Note: the PDK is modified. The flow below ran on ASAP7 with modified .lib files, in which the cells' delays, pin capacitances and power were randomly rescaled. The results are therefore not those of the original ASAP7. The other PDK files (.lef, .gds, wire RC) are unchanged.

===== config.mk =====
export PLATFORM = asap7
export DESIGN_NAME = q65_bus_receiver
export DESIGN_NICKNAME = d
export VERILOG_FILES = /design/src/rtl/q65_bus_receiver.sv
export SDC_FILE = /design/constraint.sdc
export NUM_CORES = 1
export LEC_CHECK = 0
export BC_NLDM_LIB_FILES = /design/modified/asap7sc7p5t_AO_RVT_FF_nldm_211120.lib /design/modified/asap7sc7p5t_INVBUF_RVT_FF_nldm_220122.lib /design/modified/asap7sc7p5t_OA_RVT_FF_nldm_211120.lib /design/modified/asap7sc7p5t_SIMPLE_RVT_FF_nldm_211120.lib /design/modified/asap7sc7p5t_SEQ_RVT_FF_nldm_220123.lib
export BUFFER_PORTS_ARGS = -buffer_cell BUFx3_ASAP7_75t_R
export CORE_UTILIZATION = 50
export CORNER = BC
export DETAILED_ROUTE_END_ITERATION = 16
export GPL_ROUTABILITY_DRIVEN = 0
export MAX_ROUTING_LAYER = M5
export PLACE_DENSITY = 0.77
export SLEW_MARGIN = 30
export SYNTH_ARGS = -nofsm -noshare
export SYNTH_HDL_FRONTEND = slang
export SYNTH_SLANG_ARGS = --single-unit

===== constraint.sdc =====
# times in ps, capacitances in fF
create_clock -name clk -period 100 [get_ports clk]
set_input_delay 20 -clock clk [delete_from_list [all_inputs] [get_ports clk]]
set_output_delay 20 -clock clk [all_outputs]
set_load 2 [all_outputs]

===== src/rtl/q65_bus_receiver.sv =====
// Two-entry capture FIFO that samples a shared bus on a load strobe and
// hands entries to a ready/valid consumer, flagging dropped captures.
module q65_bus_receiver #(
    parameter int WIDTH = 8
) (
    input  logic             clk,
    input  logic             rst_n,
    input  logic [WIDTH-1:0] bus_in,
    input  logic             load,
    output logic [WIDTH-1:0] out_data,
    output logic             out_valid,
    input  logic             out_ready,
    output logic             full,
    output logic             overflow,
    input  logic             clear_ovf
);

    typedef enum logic [1:0] {
        EMPTY = 2'd0,
        ONE   = 2'd1,
        TWO   = 2'd2
    } state_t;

    state_t           state_q, state_d;
    logic [WIDTH-1:0] mem_q [2];
    logic             rd_ptr_q, wr_ptr_q;
    logic             overflow_q, overflow_d;
    logic             pop, accept, drop;

    assign out_valid = (state_q != EMPTY);
    assign full      = (state_q == TWO);
    assign overflow  = overflow_q;
    assign out_data  = out_valid ? mem_q[rd_ptr_q] : '0;

    assign pop    = out_valid && out_ready;
    assign accept = load && (!full || pop);
    assign drop   = load && full && !pop;

    // NOTE: every output of this block gets a default first so no latch is inferred.
    always_comb begin
        state_d    = state_q;
        overflow_d = overflow_q;
        unique case (state_q)
            EMPTY: if (accept) state_d = ONE;
            ONE: begin
                if (accept && !pop)      state_d = TWO;
                else if (pop && !accept) state_d = EMPTY;
            end
            TWO:     if (pop && !accept) state_d = ONE;
            default: state_d = EMPTY;
        endcase
        // A drop in the same cycle as a clear wins, so no loss goes unreported.
        if (drop)           overflow_d = 1'b1;
        else if (clear_ovf) overflow_d = 1'b0;
    end

    // NOTE: sequential state uses non-blocking assignments so all registers update together.
    // NOTE: the storage entries are reset too, so out_data is all zeros out of reset.
    always_ff @(posedge clk or negedge rst_n) begin
        if (!rst_n) begin
            state_q    <= EMPTY;
            overflow_q <= 1'b0;
            rd_ptr_q   <= 1'b0;
            wr_ptr_q   <= 1'b0;
            for (int i = 0; i < 2; i++) mem_q[i] <= '0;
        end else begin
            state_q    <= state_d;
            overflow_q <= overflow_d;
            if (pop) rd_ptr_q <= rd_ptr_q + 1'b1;
            if (accept) begin
                // In TWO with a pop, the tail slot is the head slot being vacated.
                mem_q[wr_ptr_q] <= bus_in;
                wr_ptr_q        <= wr_ptr_q + 1'b1;
            end
        end
    end

endmodule


===== asap7_excerpts/config.mk =====
# Some lines of asap7/config.mk
# A value set with ?= is a default, which the design's own settings replace.
export DONT_USE_CELLS          = *x1p*_ASAP7* *xp*_ASAP7*
export DONT_USE_CELLS          += SDF* ICG*
export MIN_ROUTING_LAYER       ?= M2
export MIN_CLK_ROUTING_LAYER   ?= M4
export MAX_ROUTING_LAYER       ?= M7

===== asap7_excerpts/tech.lef =====
# Some lines of asap7/lef/asap7_tech_1x_201209.lef
LAYER M2
  TYPE ROUTING ;
  DIRECTION HORIZONTAL ;
  WIDTH 0.018 ;
  PITCH 0.045 0.036 ;
END M2
LAYER M3
  TYPE ROUTING ;
  DIRECTION VERTICAL ;
  PITCH 0.036 ;
  WIDTH 0.018 ;
END M3
LAYER M4
  TYPE ROUTING ;
  DIRECTION HORIZONTAL ;
  PITCH 0.048 ;
  WIDTH 0.024 ;
END M4
LAYER M5
  TYPE ROUTING ;
  DIRECTION VERTICAL ;
  PITCH 0.048 ;
  WIDTH 0.024 ;
END M5
LAYER M6
  TYPE ROUTING ;
  DIRECTION HORIZONTAL ;
  PITCH 0.064 ;
  WIDTH 0.032 ;
END M6
LAYER M7
  TYPE ROUTING ;
  DIRECTION VERTICAL ;
  PITCH 0.064 ;
  WIDTH 0.032 ;
  TYPE ROUTING ;
  DIRECTION VERTICAL ;
END M7
# Some lines of asap7/lef/asap7sc7p5t_28_R_1x_220121a.lef
SITE asap7sc7p5t
  CLASS CORE ;
  SIZE 0.054 BY 0.270 ;
END asap7sc7p5t

===== asap7_excerpts/setRC.tcl =====
# Some lines of asap7/setRC.tcl
# Resistance in kohm and capacitance in fF, per um of wire. Final timing uses extracted values instead.
set_layer_rc -layer M2 -resistance 4.62311E-02 -capacitance 1.84542E-01
set_layer_rc -layer M3 -resistance 3.63251E-02 -capacitance 1.53955E-01
set_layer_rc -layer M4 -resistance 2.03083E-02 -capacitance 1.89434E-01
set_layer_rc -layer M5 -resistance 1.93005E-02 -capacitance 1.71593E-01
set_layer_rc -layer M6 -resistance 1.18619E-02 -capacitance 1.76146E-01
set_layer_rc -layer M7 -resistance 1.25311E-02 -capacitance 1.47030E-01
set_wire_rc -signal -resistance 3.23151E-02 -capacitance 1.73323E-01
set_wire_rc -clock -resistance 5.13971E-02 -capacitance 1.44549E-01

===== asap7_excerpts/modified/cells.lib =====
/* Modified .lib (not the original ASAP7 values) */
/* Excerpt of the modified library that the flow read. Cells: for some kinds of gate, the type with
   the most instances after synthesis of the first run. It also covers part of the worst setup path
   after layout of the first run. Some of that path's arcs have their delay table, with only the
   index points near the path's slews and loads. Of an arc's conditions, only those that set its
   delay on the path are kept. The other tables are samples, cut to their first index points. All
   files have the units and conditions of the first. Other cells, attributes and tables are omitted.
   */
/* /design/modified/asap7sc7p5t_AO_RVT_FF_nldm_211120.lib (modified) */
library (asap7sc7p5t_AO_RVT_FF_nldm_211120) {
  delay_model : table_lookup;
  capacitive_load_unit (1,ff);
  leakage_power_unit : "1pW";
  time_unit : "1ps";
  voltage_unit : "1V";
  nom_voltage : 0.77;
  lu_table_template (delay_template_7x7_x1) {
    variable_1 : input_net_transition;
    variable_2 : total_output_net_capacitance;
  }
  cell (AO21x1_ASAP7_75t_R) {
    area : 0.08748;
    leakage_power () {
      value : 61.5113;
    }
    pin (Y) {
      direction : output;
      function : "(A1 * A2) + (B)";
      max_capacitance : 46.08;
      timing () {
        related_pin : "A1";
        timing_sense : positive_unate;
        timing_type : combinational;
        cell_rise (delay_template_7x7_x1) {
          index_1 ("5, 10");
          index_2 ("0.72, 1.44");
          values ( \
            "7.75246, 9.18263", \
            "8.30447, 9.73696" \
          );
        }
      }
    }
    pin (A1) {
      direction : input;
      capacitance : 0.694409;
    }
    pin (A2) {
      direction : input;
      capacitance : 0.710274;
    }
    pin (B) {
      direction : input;
      capacitance : 0.710599;
    }
  }
}
/* /design/modified/asap7sc7p5t_INVBUF_RVT_FF_nldm_220122.lib (modified) */
library (asap7sc7p5t_INVBUF_RVT_FF_nldm_211120) {
  lu_table_template (delay_template_7x7_x1) {
    variable_1 : input_net_transition;
    variable_2 : total_output_net_capacitance;
  }
  cell (BUFx6f_ASAP7_75t_R) {
    area : 0.1458;
    leakage_power () {
      value : 260.93;
    }
    pin (Y) {
      direction : output;
      function : "A";
      max_capacitance : 184.32;
      timing () {
        related_pin : "A";
        timing_sense : positive_unate;
        timing_type : combinational;
        cell_fall (delay_template_7x7_x1) {
          index_1 ("5, 10, 20");
          index_2 ("2.88, 5.76");
          values ( \
            "11.079, 12.6283", \
            "12.6968, 14.2349", \
            "15.6186, 17.1805" \
          );
        }
      }
    }
    pin (A) {
      direction : input;
      capacitance : 1.14652;
    }
  }
  cell (INVx1_ASAP7_75t_R) {
    area : 0.04374;
    leakage_power () {
      value : 17.9389;
    }
    pin (Y) {
      direction : output;
      function : "!A";
      max_capacitance : 46.08;
      timing () {
        related_pin : "A";
        timing_sense : negative_unate;
        timing_type : combinational;
        cell_rise (delay_template_7x7_x1) {
          index_1 ("5, 10, 20");
          index_2 ("0.72, 1.44, 2.88");
          values ( \
            "3.75808, 5.18704, 7.98518", \
            "4.82754, 6.40386, 9.18939", \
            "6.34103, 8.43486, 11.7342" \
          );
        }
      }
    }
    pin (A) {
      direction : input;
      capacitance : 0.738413;
    }
  }
}
/* /design/modified/asap7sc7p5t_OA_RVT_FF_nldm_211120.lib (modified) */
library (asap7sc7p5t_OA_RVT_FF_nldm_211120) {
  lu_table_template (delay_template_7x7_x1) {
    variable_1 : input_net_transition;
    variable_2 : total_output_net_capacitance;
  }
  power_lut_template (power_template_7x7_x1) {
    variable_1 : input_transition_time;
    variable_2 : total_output_net_capacitance;
  }
  cell (OA211x2_ASAP7_75t_R) {
    area : 0.11664;
    leakage_power () {
      value : 92.2908;
    }
    pin (Y) {
      direction : output;
      function : "(A1 * B * C) + (A2 * B * C)";
      max_capacitance : 92.16;
      timing () {
        related_pin : "C";
        timing_sense : positive_unate;
        timing_type : combinational;
        when : "(A1 * A2 * B)";
        cell_fall (delay_template_7x7_x1) {
          index_1 ("5, 10, 20");
          index_2 ("1.44, 2.88, 5.76");
          values ( \
            "26.6008, 29.4471, 33.9693", \
            "28.0972, 30.9565, 35.4912", \
            "31.3123, 34.1764, 38.6963" \
          );
        }
      }
      internal_power () {
        related_pin : "C";
        when : "(!A1 * A2 * B)";
        rise_power (power_template_7x7_x1) {
          index_1 ("5, 10, 20");
          index_2 ("1.44, 2.88, 5.76");
          values ( \
            "0.285408, 0.292869, 0.304353", \
            "0.282761, 0.28997, 0.301553", \
            "0.279476, 0.285566, 0.289118" \
          );
        }
      }
    }
    pin (A1) {
      direction : input;
      capacitance : 0.584459;
    }
    pin (A2) {
      direction : input;
      capacitance : 0.616053;
    }
    pin (B) {
      direction : input;
      capacitance : 0.471978;
    }
    pin (C) {
      direction : input;
      capacitance : 0.483042;
    }
  }
}
/* /design/modified/asap7sc7p5t_SIMPLE_RVT_FF_nldm_211120.lib (modified) */
library (asap7sc7p5t_SIMPLE_RVT_FF_nldm_250407) {
  lu_table_template (delay_template_7x7) {
    variable_1 : input_net_transition;
    variable_2 : total_output_net_capacitance;
  }
  power_lut_template (power_template_7x7) {
    variable_1 : input_transition_time;
    variable_2 : total_output_net_capacitance;
  }
  cell (AND3x1_ASAP7_75t_R) {
    area : 0.08748;
    cell_leakage_power : 39.3342;
    leakage_power () {
      value : 39.3342;
    }
    pin (Y) {
      direction : output;
      function : "(A * B * C)";
      max_capacitance : 46.08;
      timing () {
        related_pin : "A";
        timing_sense : positive_unate;
        timing_type : combinational;
        cell_rise (delay_template_7x7) {
          index_1 ("5, 10, 20");
          index_2 ("0.72, 1.44");
          values ( \
            "17.4775, 20.318", \
            "18.8708, 21.6956", \
            "21.6328, 24.4724" \
          );
        }
      }
    }
    pin (A) {
      direction : input;
      capacitance : 0.699055;
    }
    pin (B) {
      direction : input;
      capacitance : 0.655318;
    }
    pin (C) {
      direction : input;
      capacitance : 0.690596;
    }
  }
  cell (NAND2x1_ASAP7_75t_R) {
    area : 0.08748;
    cell_leakage_power : 36.5114;
    leakage_power () {
      value : 36.5114;
    }
    pin (Y) {
      direction : output;
      function : "(!A) + (!B)";
      max_capacitance : 46.08;
      timing () {
        related_pin : "B";
        timing_sense : negative_unate;
        timing_type : combinational;
        cell_fall (delay_template_7x7) {
          index_1 ("10, 20, 40, 80");
          index_2 ("1.44, 2.88, 5.76, 11.52");
          values ( \
            "5.55233, 7.63582, 11.6713, 19.6957", \
            "6.87148, 9.53842, 13.783, 21.811", \
            "8.47175, 11.9994, 17.5043, 26.0794", \
            "10.1493, 14.8809, 22.2445, 33.4146" \
          );
        }
      }
      internal_power () {
        related_pin : "B";
        rise_power (power_template_7x7) {
          index_1 ("5, 10, 20");
          index_2 ("0.72, 1.44");
          values ( \
            "0.202014, 0.220866", \
            "0.184248, 0.200605", \
            "0.177968, 0.187753" \
          );
        }
      }
    }
    pin (A) {
      direction : input;
      capacitance : 0.992662;
    }
    pin (B) {
      direction : input;
      capacitance : 0.994106;
    }
  }
  cell (OR3x1_ASAP7_75t_R) {
    area : 0.08748;
    cell_leakage_power : 38.5876;
    leakage_power () {
      value : 38.5876;
    }
    pin (Y) {
      direction : output;
      function : "(A) + (B) + (C)";
      max_capacitance : 46.08;
      timing () {
        related_pin : "A";
        timing_sense : positive_unate;
        timing_type : combinational;
        cell_rise (delay_template_7x7) {
          index_1 ("5, 10");
          index_2 ("0.72, 1.44");
          values ( \
            "7.08973, 8.56693", \
            "8.08846, 9.56753" \
          );
        }
      }
    }
    pin (A) {
      direction : input;
      capacitance : 0.764823;
    }
    pin (B) {
      direction : input;
      capacitance : 0.717429;
    }
    pin (C) {
      direction : input;
      capacitance : 0.756134;
    }
  }
  cell (TIEHIx1_ASAP7_75t_R) {
    area : 0.04374;
    cell_leakage_power : 0.648635;
    leakage_power () {
      value : 0.648635;
    }
    pin (H) {
      direction : output;
      function : "1";
    }
  }
  cell (XNOR2x2_ASAP7_75t_R) {
    area : 0.16038;
    cell_leakage_power : 106.512;
    leakage_power () {
      value : 106.512;
    }
    pin (Y) {
      direction : output;
      function : "(A * B) + (!A * !B)";
      max_capacitance : 92.16;
      timing () {
        related_pin : "A";
        timing_sense : non_unate;
        timing_type : combinational;
        cell_rise (delay_template_7x7) {
          index_1 ("5, 10, 20");
          index_2 ("1.44, 2.88, 5.76");
          values ( \
            "16.5882, 18.4022, 21.6588", \
            "17.5126, 19.3308, 22.5842", \
            "19.1303, 20.9462, 24.208" \
          );
        }
      }
    }
    pin (A) {
      direction : input;
      capacitance : 1.04977;
    }
    pin (B) {
      direction : input;
      capacitance : 0.98391;
    }
  }
}
/* /design/modified/asap7sc7p5t_SEQ_RVT_FF_nldm_220123.lib (modified) */
library (asap7sc7p5t_SEQ_RVT_FF_nldm_220123) {
  lu_table_template (delay_template_7x7) {
    variable_1 : input_net_transition;
    variable_2 : total_output_net_capacitance;
  }
  power_lut_template (passive_power_template_7x1) {
    variable_1 : input_transition_time;
  }
  cell (DFFASRHQNx1_ASAP7_75t_R) {
    area : 0.37908;
    leakage_power () {
      value : 141.097;
    }
    pin (QN) {
      direction : output;
      function : "IQN";
      max_capacitance : 46.08;
      timing () {
        related_pin : "CLK";
        timing_sense : non_unate;
        timing_type : rising_edge;
        cell_rise (delay_template_7x7) {
          index_1 ("20, 40");
          index_2 ("2.88, 5.76, 11.52");
          values ( \
            "38.4112, 45.7673, 58.3026", \
            "41.3967, 48.7523, 61.2824" \
          );
        }
      }
    }
    pin (CLK) {
      direction : input;
      capacitance : 0.603782;
      internal_power () {
        when : "(!D * !RESETN * !SETN * !QN)";
        rise_power (passive_power_template_7x1) {
          index_1 ("5, 10");
          values ( \
            "0.36795, 0.362626" \
          );
        }
      }
    }
    pin (D) {
      direction : input;
      capacitance : 0.748115;
    }
    pin (RESETN) {
      direction : input;
      capacitance : 0.963491;
    }
    pin (SETN) {
      direction : input;
      capacitance : 1.39735;
    }
    ff (IQN,IQNN) {
      clear : "!SETN";
      clocked_on : "CLK";
      next_state : "!D";
      preset : "!RESETN";
    }
  }
}

Results with the modified .lib:
# The excerpt's cells in the synthesized netlist of the first run
synth_cell_usage:
  columns: ["cell", "n", "area_um2"]
  rows:
  - ["DFFASRHQNx1", 21, 7.961]
  - ["NAND2x1", 19, 1.662]
  - ["INVx1", 14, 0.612]
  - ["AO21x1", 10, 0.875]
  - ["AND3x1", 9, 0.787]
  - ["OA211x2", 8, 0.933]
  - ["BUFx6f", 5, 0.729]
  - ["OR3x1", 2, 0.175]
  - ["XNOR2x2", 1, 0.160]
  - ["TIEHIx1", 1, 0.044]
  - ["types not in the excerpt (12)", 23, 2.610]
  - ["total", 113, 16.548]

# Slew, load and delay along the final worst setup path of the first run
# Extracted parasitics: loads include the wires, and delays are computed at the effective capacitance, not at the whole load.
layout_path_start:
  path_kind: "flip-flop to output port"
  launch_clk_at_ps: 35.3
layout_path_arcs:
  columns: ["cell", "pins", "edge_in_out", "wire_delay_in_ps", "in_slew_ps", "load_cap_fF", "cell_delay_ps", "t_out_ps"]
  rows:
  - ["DFFASRHQNx1", "CLK to QN", "rise to rise", 0.0, 31.0, 5.48, 46.3, 81.6]
  - ["NAND2x1", "B to Y", "rise to fall", 1.0, 33.2, 3.46, 12.1, 94.6]
  - ["OA211x2", "C to Y", "fall to fall", 0.3, 16.9, 1.25, 29.9, 124.9]
  - ["BUFx6f", "A to Y", "fall to fall", 0.1, 10.4, 2.14, 12.4, 137.3]
layout_path_end:
  arrival_ps: 137.5
  required_time_ps: 80.0
  setup_slack_ps: -57.5

Results with the modified .lib:
==> impl_metrics.tcl, run 1 <==
set metrics [dict create \
    die_area_um2 60.1 \
    area_delta_synth_final_pct 49.3 \
    cts.path.max_buffers 2 \
    setup_ws_ps -57.5 \
    r2r_end "mem_q[15]" \
    worst-r2r-setup-slack_ps -40 \
    dp_hpwl_um 220 \
    min_path_type "in2reg" \
    finalHoldViolCount 0 \
    seq_area_frac_synth 0.481 \
    layout_commonest_cell "BUFx3" \
    portBuffers 23 \
    placementRows 21 \
    path_clk_slew_ps 31 \
    drc 0 \
    grt_pass1_vias 1338 \
    core-area_um2 32.5 \
    rsz0062_at_grt "true" \
    placed_cell_area_um2 21.0 \
    drt_iter0_drc 24 \
    ir_drop_mv 41.3 \
    grt_overflow 0 \
    fin_crit_ps 157 \
    syn_inst 113 \
    via_count 1324 \
    min_to "overflow" \
    clock_latency_ps 35 \
    grt_max_degree 22 \
    cp-end-kind "output port" \
    fp.dieW_um 7.75 \
    start_util 0.510 \
    slew-limit-headroom 0.830 \
    finalCritPeriodShare 1.57 \
    crit_type "reg2out" \
    drive_gt1_frac 0.487 \
    routed_via_density 5.68 \
    status "complete, but fails checks" \
    n_antenna_cell 0 \
    final.setup.tns_ps -1269 \
    boundaryPins 24 \
    r2r_cells 7 \
    fin_area_um2 24.7 \
    syn-cell-area_um2 16.5 \
    clockRootBuffer "BUFx2" \
    final_cell_mix "26 x BUFx3, 21 x DFFASRHQNx1, 21 x TIEHIx1, 21 x BUFx6f, 20 x NAND2x1" \
    hp-start "clear_ovf" \
    cp-start-kind "register" \
    dieHeight_um 7.75 \
    fin_nets 205 \
    grt_pass1_wl_um 605 \
    ant_nets 0 \
    totalWireLength_um 363 \
    critPathRequiredTime_ps 80 \
    power.density_nw_per_um2 67200 \
    leakagePower_nw 11.4 \
    cts.sinks 21 \
    final-setup-viol-count 32 \
    max_slew.worst_pin.slew_ps 54.3 \
    cts_tree "done" \
    cts_buffers 3 \
    violations "setup timing" \
    slew_viol_final 0 \
    max_freq_mhz 6350 \
    track_usage 0.106 \
    maxCapViolations 0 \
    reg2reg_from "state_q[1]" \
    clock-skew-final_ps 3.16 \
    ys_ff_latch 21 \
    yosysWarnings 1 \
    holdPathStages 4 \
    wl_per_cell_um 1.56 \
    synthDistinctLibCells 22 \
    crit_fanout 5 \
    htreeDepth 1 \
    drt_first_pass_iters 2 \
    cp.arrival_ps 137 \
    avgSynthCellArea_um2 0.146 \
]
-- critical path: stages (launching register included) --
cell and delay [ps]:
DFFASRHQNx1 46, NAND2x1 12, OA211x2 30, BUFx6f 12
-- per-stage QoR --
stage	setup slack (ps)	util	std cells	hold slack, ps	total power, mW
after floorplan	-12.5	-	133	7.15	1.13
after global placement	-17.0	0.647	204	30.5	1.29
after detailed placement	-18.6	0.647	204	30.0	1.30
after CTS	-54.4	0.743	232	1.25	1.59
after global routing	-60.7	0.761	233	2.67	1.71
final	-57.5	0.761	233	3.39	1.66
-- state kept, by name, summed over array words and instances (netlist names) --
name	cells
mem_q	16
overflow	1
rd_ptr_q	1
state_q	2
wr_ptr_q	1
-- power by group --
part,total (mW),switching (mW),internal [mW]
sequential,0.579,0.0810,0.498
clock,0.163,0.121,0.0419
combinational,0.919,0.386,0.532
total,1.66,0.588,1.07
-- synthesized netlist by cell type, drive strengths merged --
cell type	n	area share
AO31	1	0.014
AO32	1	0.0070
AO221	1	0.0088
AO21	10	0.053
OA211	8	0.056
AND4	1	0.0070
OAI21	1	0.0070
OA21	8	0.049
BUF	8	0.060
INV	16	0.045
AND3	9	0.048
DFFASRHQN	21	0.48
AND2	4	0.032
OR3	2	0.011
NAND2	20	0.11
TIEHI	1	0.0026
XNOR2	1	0.0097
-- cell type report --
cell class	instances	area (um^2)
inverters	16	0.758
clock buffers	3	0.219
flip-flops and latches	21	7.96
clock inverters	1	0.0729
repair buffers	59	6.21
multi-input cells	70	7.35
fillers	163	7.74
well taps	42	1.22
tie cells	21	0.919
-- how the worst max path moves through the flow --
stage,from,to,slack [ps],cells after the start
2_1_floorplan,state_q[0],wr_ptr_q,-12,6
3_3_place_gp,state_q[0],out_data[6],-17,3
3_5_place_dp,state_q[0],out_data[6],-19,3
4_1_cts,rd_ptr_q,out_data[0],-54,4
5_1_grt,state_q[0],out_data[4],-61,3
6_report,state_q[0],out_data[4],-57,3
-- cells by family after synthesis --
logic type      Yosys count  synth area share
compound gates           30             0.196
xor+xnor                  1           0.00969
other cells               1           0.00264
simple gates             36             0.206
flops                    21             0.481
buf+inv                  24             0.105
-- timing repair --
action,CTS,global route
endpoints found under the setup margin,31,32
hold endpoints to repair,30,2
setup buffers,11,4
gates resized for setup,20,12
gates cloned,4,0
hold buffers,10,1
pin swaps,22,6
-- metal layers --
metal  routed length, um  GRT usage  part of all wire  vias to the layer above
M6                     0          -                 0                        0
M3                   191      0.181              0.53                       75
M1                     -          -                 -                      509
M2                   126      0.172              0.35                      721
M4                    32     0.0189             0.088                       19
M5                    12     0.0240             0.033                        0
M7                     0          -                 0                        -
(Power assumes the default switching activity.)
==> inputs of run 2 (changes only) <==
--- a/config.mk
+++ b/config.mk
@@ -7,6 +7,7 @@
 export LEC_CHECK = 0
 export BC_NLDM_LIB_FILES = /design/modified/asap7sc7p5t_AO_RVT_FF_nldm_211120.lib /design/modified/asap7sc7p5t_INVBUF_RVT_FF_nldm_220122.lib /design/modified/asap7sc7p5t_OA_RVT_FF_nldm_211120.lib /design/modified/asap7sc7p5t_SIMPLE_RVT_FF_nldm_211120.lib /design/modified/asap7sc7p5t_SEQ_RVT_FF_nldm_220123.lib
 export BUFFER_PORTS_ARGS = -buffer_cell BUFx3_ASAP7_75t_R
+export CORE_ASPECT_RATIO = 1.25
 export CORE_UTILIZATION = 50
 export CORNER = BC
 export DETAILED_ROUTE_END_ITERATION = 16
Results with the modified .lib:
==> run 2 against run 1 <==
Effect of this change: the run still ends with setup timing unresolved; setup slack gained 3.5 ps; register-to-register slack gained 7 ps; non-clock buffer count shrank 3; clock power grew 4%; via count shrank 2.4%; critical path depth grew 1; die area grew 0.24%; count of clock-buffer cells in the layout grew 1; wire length shrank 3.0%; sequential cell count is the same.
==> impl_metrics.tcl, run 2 (synthesized netlist as in run 1, its figures left out) <==
set metrics [dict create \
    p_sw_frac 0.345 \
    start_util 0.525 \
    rsz0062_at_grt "true" \
    cp.arrival_ps 134 \
    min_path_type "in2reg" \
    place_ws_ps -18.2 \
    core-area_um2 31.5 \
    routed_via_density 5.55 \
    max_stage_delay_ps 41 \
    dieHeight_um 8.43 \
    grt_pass1_vias 1273 \
    totalWireLength_um 352 \
    htreeDepth 1 \
    fin_nets 201 \
    cts_tree "done" \
    regMostFlops "mem_q" \
    crit_type "reg2out" \
    fin_crit_ps 154 \
    finalHoldViolCount 0 \
    path_common_cell "BUFx6f" \
    placementRows 23 \
    path_buf_inv 2 \
    final_cell_count_no_fill 233 \
    drc 0 \
    drive_gt1_frac 0.481 \
    layout_commonest_cell "BUFx3" \
    cts_buffers 3 \
    power.density_nw_per_um2 67900 \
    slew-limit-headroom 0.836 \
    p_comb_frac 0.550 \
    portBuffers 23 \
    n_antenna_cell 0 \
    clockRootBuffer "BUFx2" \
    crit_fanout 8 \
    reg_top3 "mem_q (16), state_q (2)" \
    cp_slowest_cell "DFFASRHQNx1" \
    final_cell_mix "28 x BUFx3, 21 x DFFASRHQNx1, 21 x TIEHIx1" \
    dp_hpwl_um 230 \
    p_int_mw 1.09 \
    maxCapViolations 0 \
    critical_path.top_delay_family "flip-flops" \
    die_area_um2 60.2 \
    path_clk_slew_ps 28 \
    grt_pass1_wl_um 566 \
    final.setup.tns_ps -1083 \
    leakagePower_nw 11.0 \
    max_freq_mhz 6490 \
    clock_latency_ps 34 \
    final-setup-viol-count 32 \
    max_slew.worst_pin.slew_ps 52.6 \
    cp-end-kind "output port" \
    violations "setup timing" \
    ir_drop_mv 42.4 \
    via_count 1292 \
    clock-skew-final_ps 3.42 \
    largest_reg_flops 16 \
    fp.dieW_um 7.15 \
    setup_ws_ps -54.0 \
    cp-start-kind "register" \
    cts.sinks 21 \
    placed_cell_area_um2 21.5 \
    track_usage 0.0979 \
    cts.path.max_buffers 2 \
    boundaryPins 24 \
    drt_first_pass_iters 2 \
    grt_max_degree 22 \
    ant_nets 0 \
    clockPowerShare 0.102 \
    grt_overflow 0 \
    status "complete, but fails checks" \
    finalCritPeriodShare 1.54 \
    critPathRequiredTime_ps 80 \
    area_delta_synth_final_pct 47.8 \
    slew_viol_final 0 \
    fin_area_um2 24.5 \
    p_switching_uw 572 \
    final_util 0.776 \
    wl_per_cell_um 1.51 \
    worstPathCellList "BUFx6f, NAND2x1, OA211x2, BUFx6f" \
    seq_power_share 0.348 \
    place_inst 211 \
    drt_iter0_drc 27 \
]
run 2: cell type report:
class                      count  area [um^2]
clock buffer                   4        0.335
timing repair buffer          56         5.88
tie                           21        0.919
fill                         156         7.07
multi-input combinational     69         7.26
inverter                      16        0.758
tap                           46         1.34
sequential                    21         7.96
run 2: what timing repair did:
item,in CTS,in global routing
endpoints found under the hold margin,22,6
pin swaps,13,11
gates cloned,2,1
hold buffers,2,6
setup endpoints to repair,32,32
resized for setup,22,3
setup buffers,7,3
run 2: path summary, 6_finish.rpt:
kind,startpoint,endpoint,slack [ps],depth (start not counted)
max,rd_ptr_q,out_data[0],-54,4
min,bus_in[4],mem_q[12],0.6,2
max reg2reg,state_q[1],state_q[0],-34,6
min reg2reg,overflow,overflow,34,2
max in group asynchronous,rst_n,mem_q[2],84,2
min in group asynchronous,rst_n,mem_q[15],2,2
run 2: worst register-to-register path: stages (launching register included):
cell and delay, ps:
DFFASRHQNx1 45, BUFx3 19, INVx2 5, AND2x4 16
BUFx6f 12, AND3x1 19, AO221x1 10
run 2: power groups by stage:
stage | clock [mW] | sequential (mW) | combinational (mW)
5_1_grt | 0.175 | 0.584 | 0.948
6_report | 0.170 | 0.578 | 0.912
4_1_cts | 0.169 | 0.576 | 0.873
3_5_place_dp | 0 | 0.581 | 0.739
2_1_floorplan | 0 | 0.570 | 0.559
3_3_place_gp | 0 | 0.578 | 0.730
run 2: metal layers:
layer / track usage / up-vias / routed length (um)
M1: - / 500 / -
M5: 0.0172 / 0 / 8
M4: 0.0182 / 11 / 32
M6: - / 0 / 0
M3: 0.163 / 74 / 187
M7: - / - / 0
M2: 0.165 / 707 / 123
run 2: metrics by stage:
stage                     total power [mW]  hold slack, ps
after detailed placement              1.32            30.4
after global placement                1.31            30.4
final                                 1.66           0.639
after CTS                             1.62           0.350
after global routing                  1.71           0.133
after floorplan                       1.13            7.15
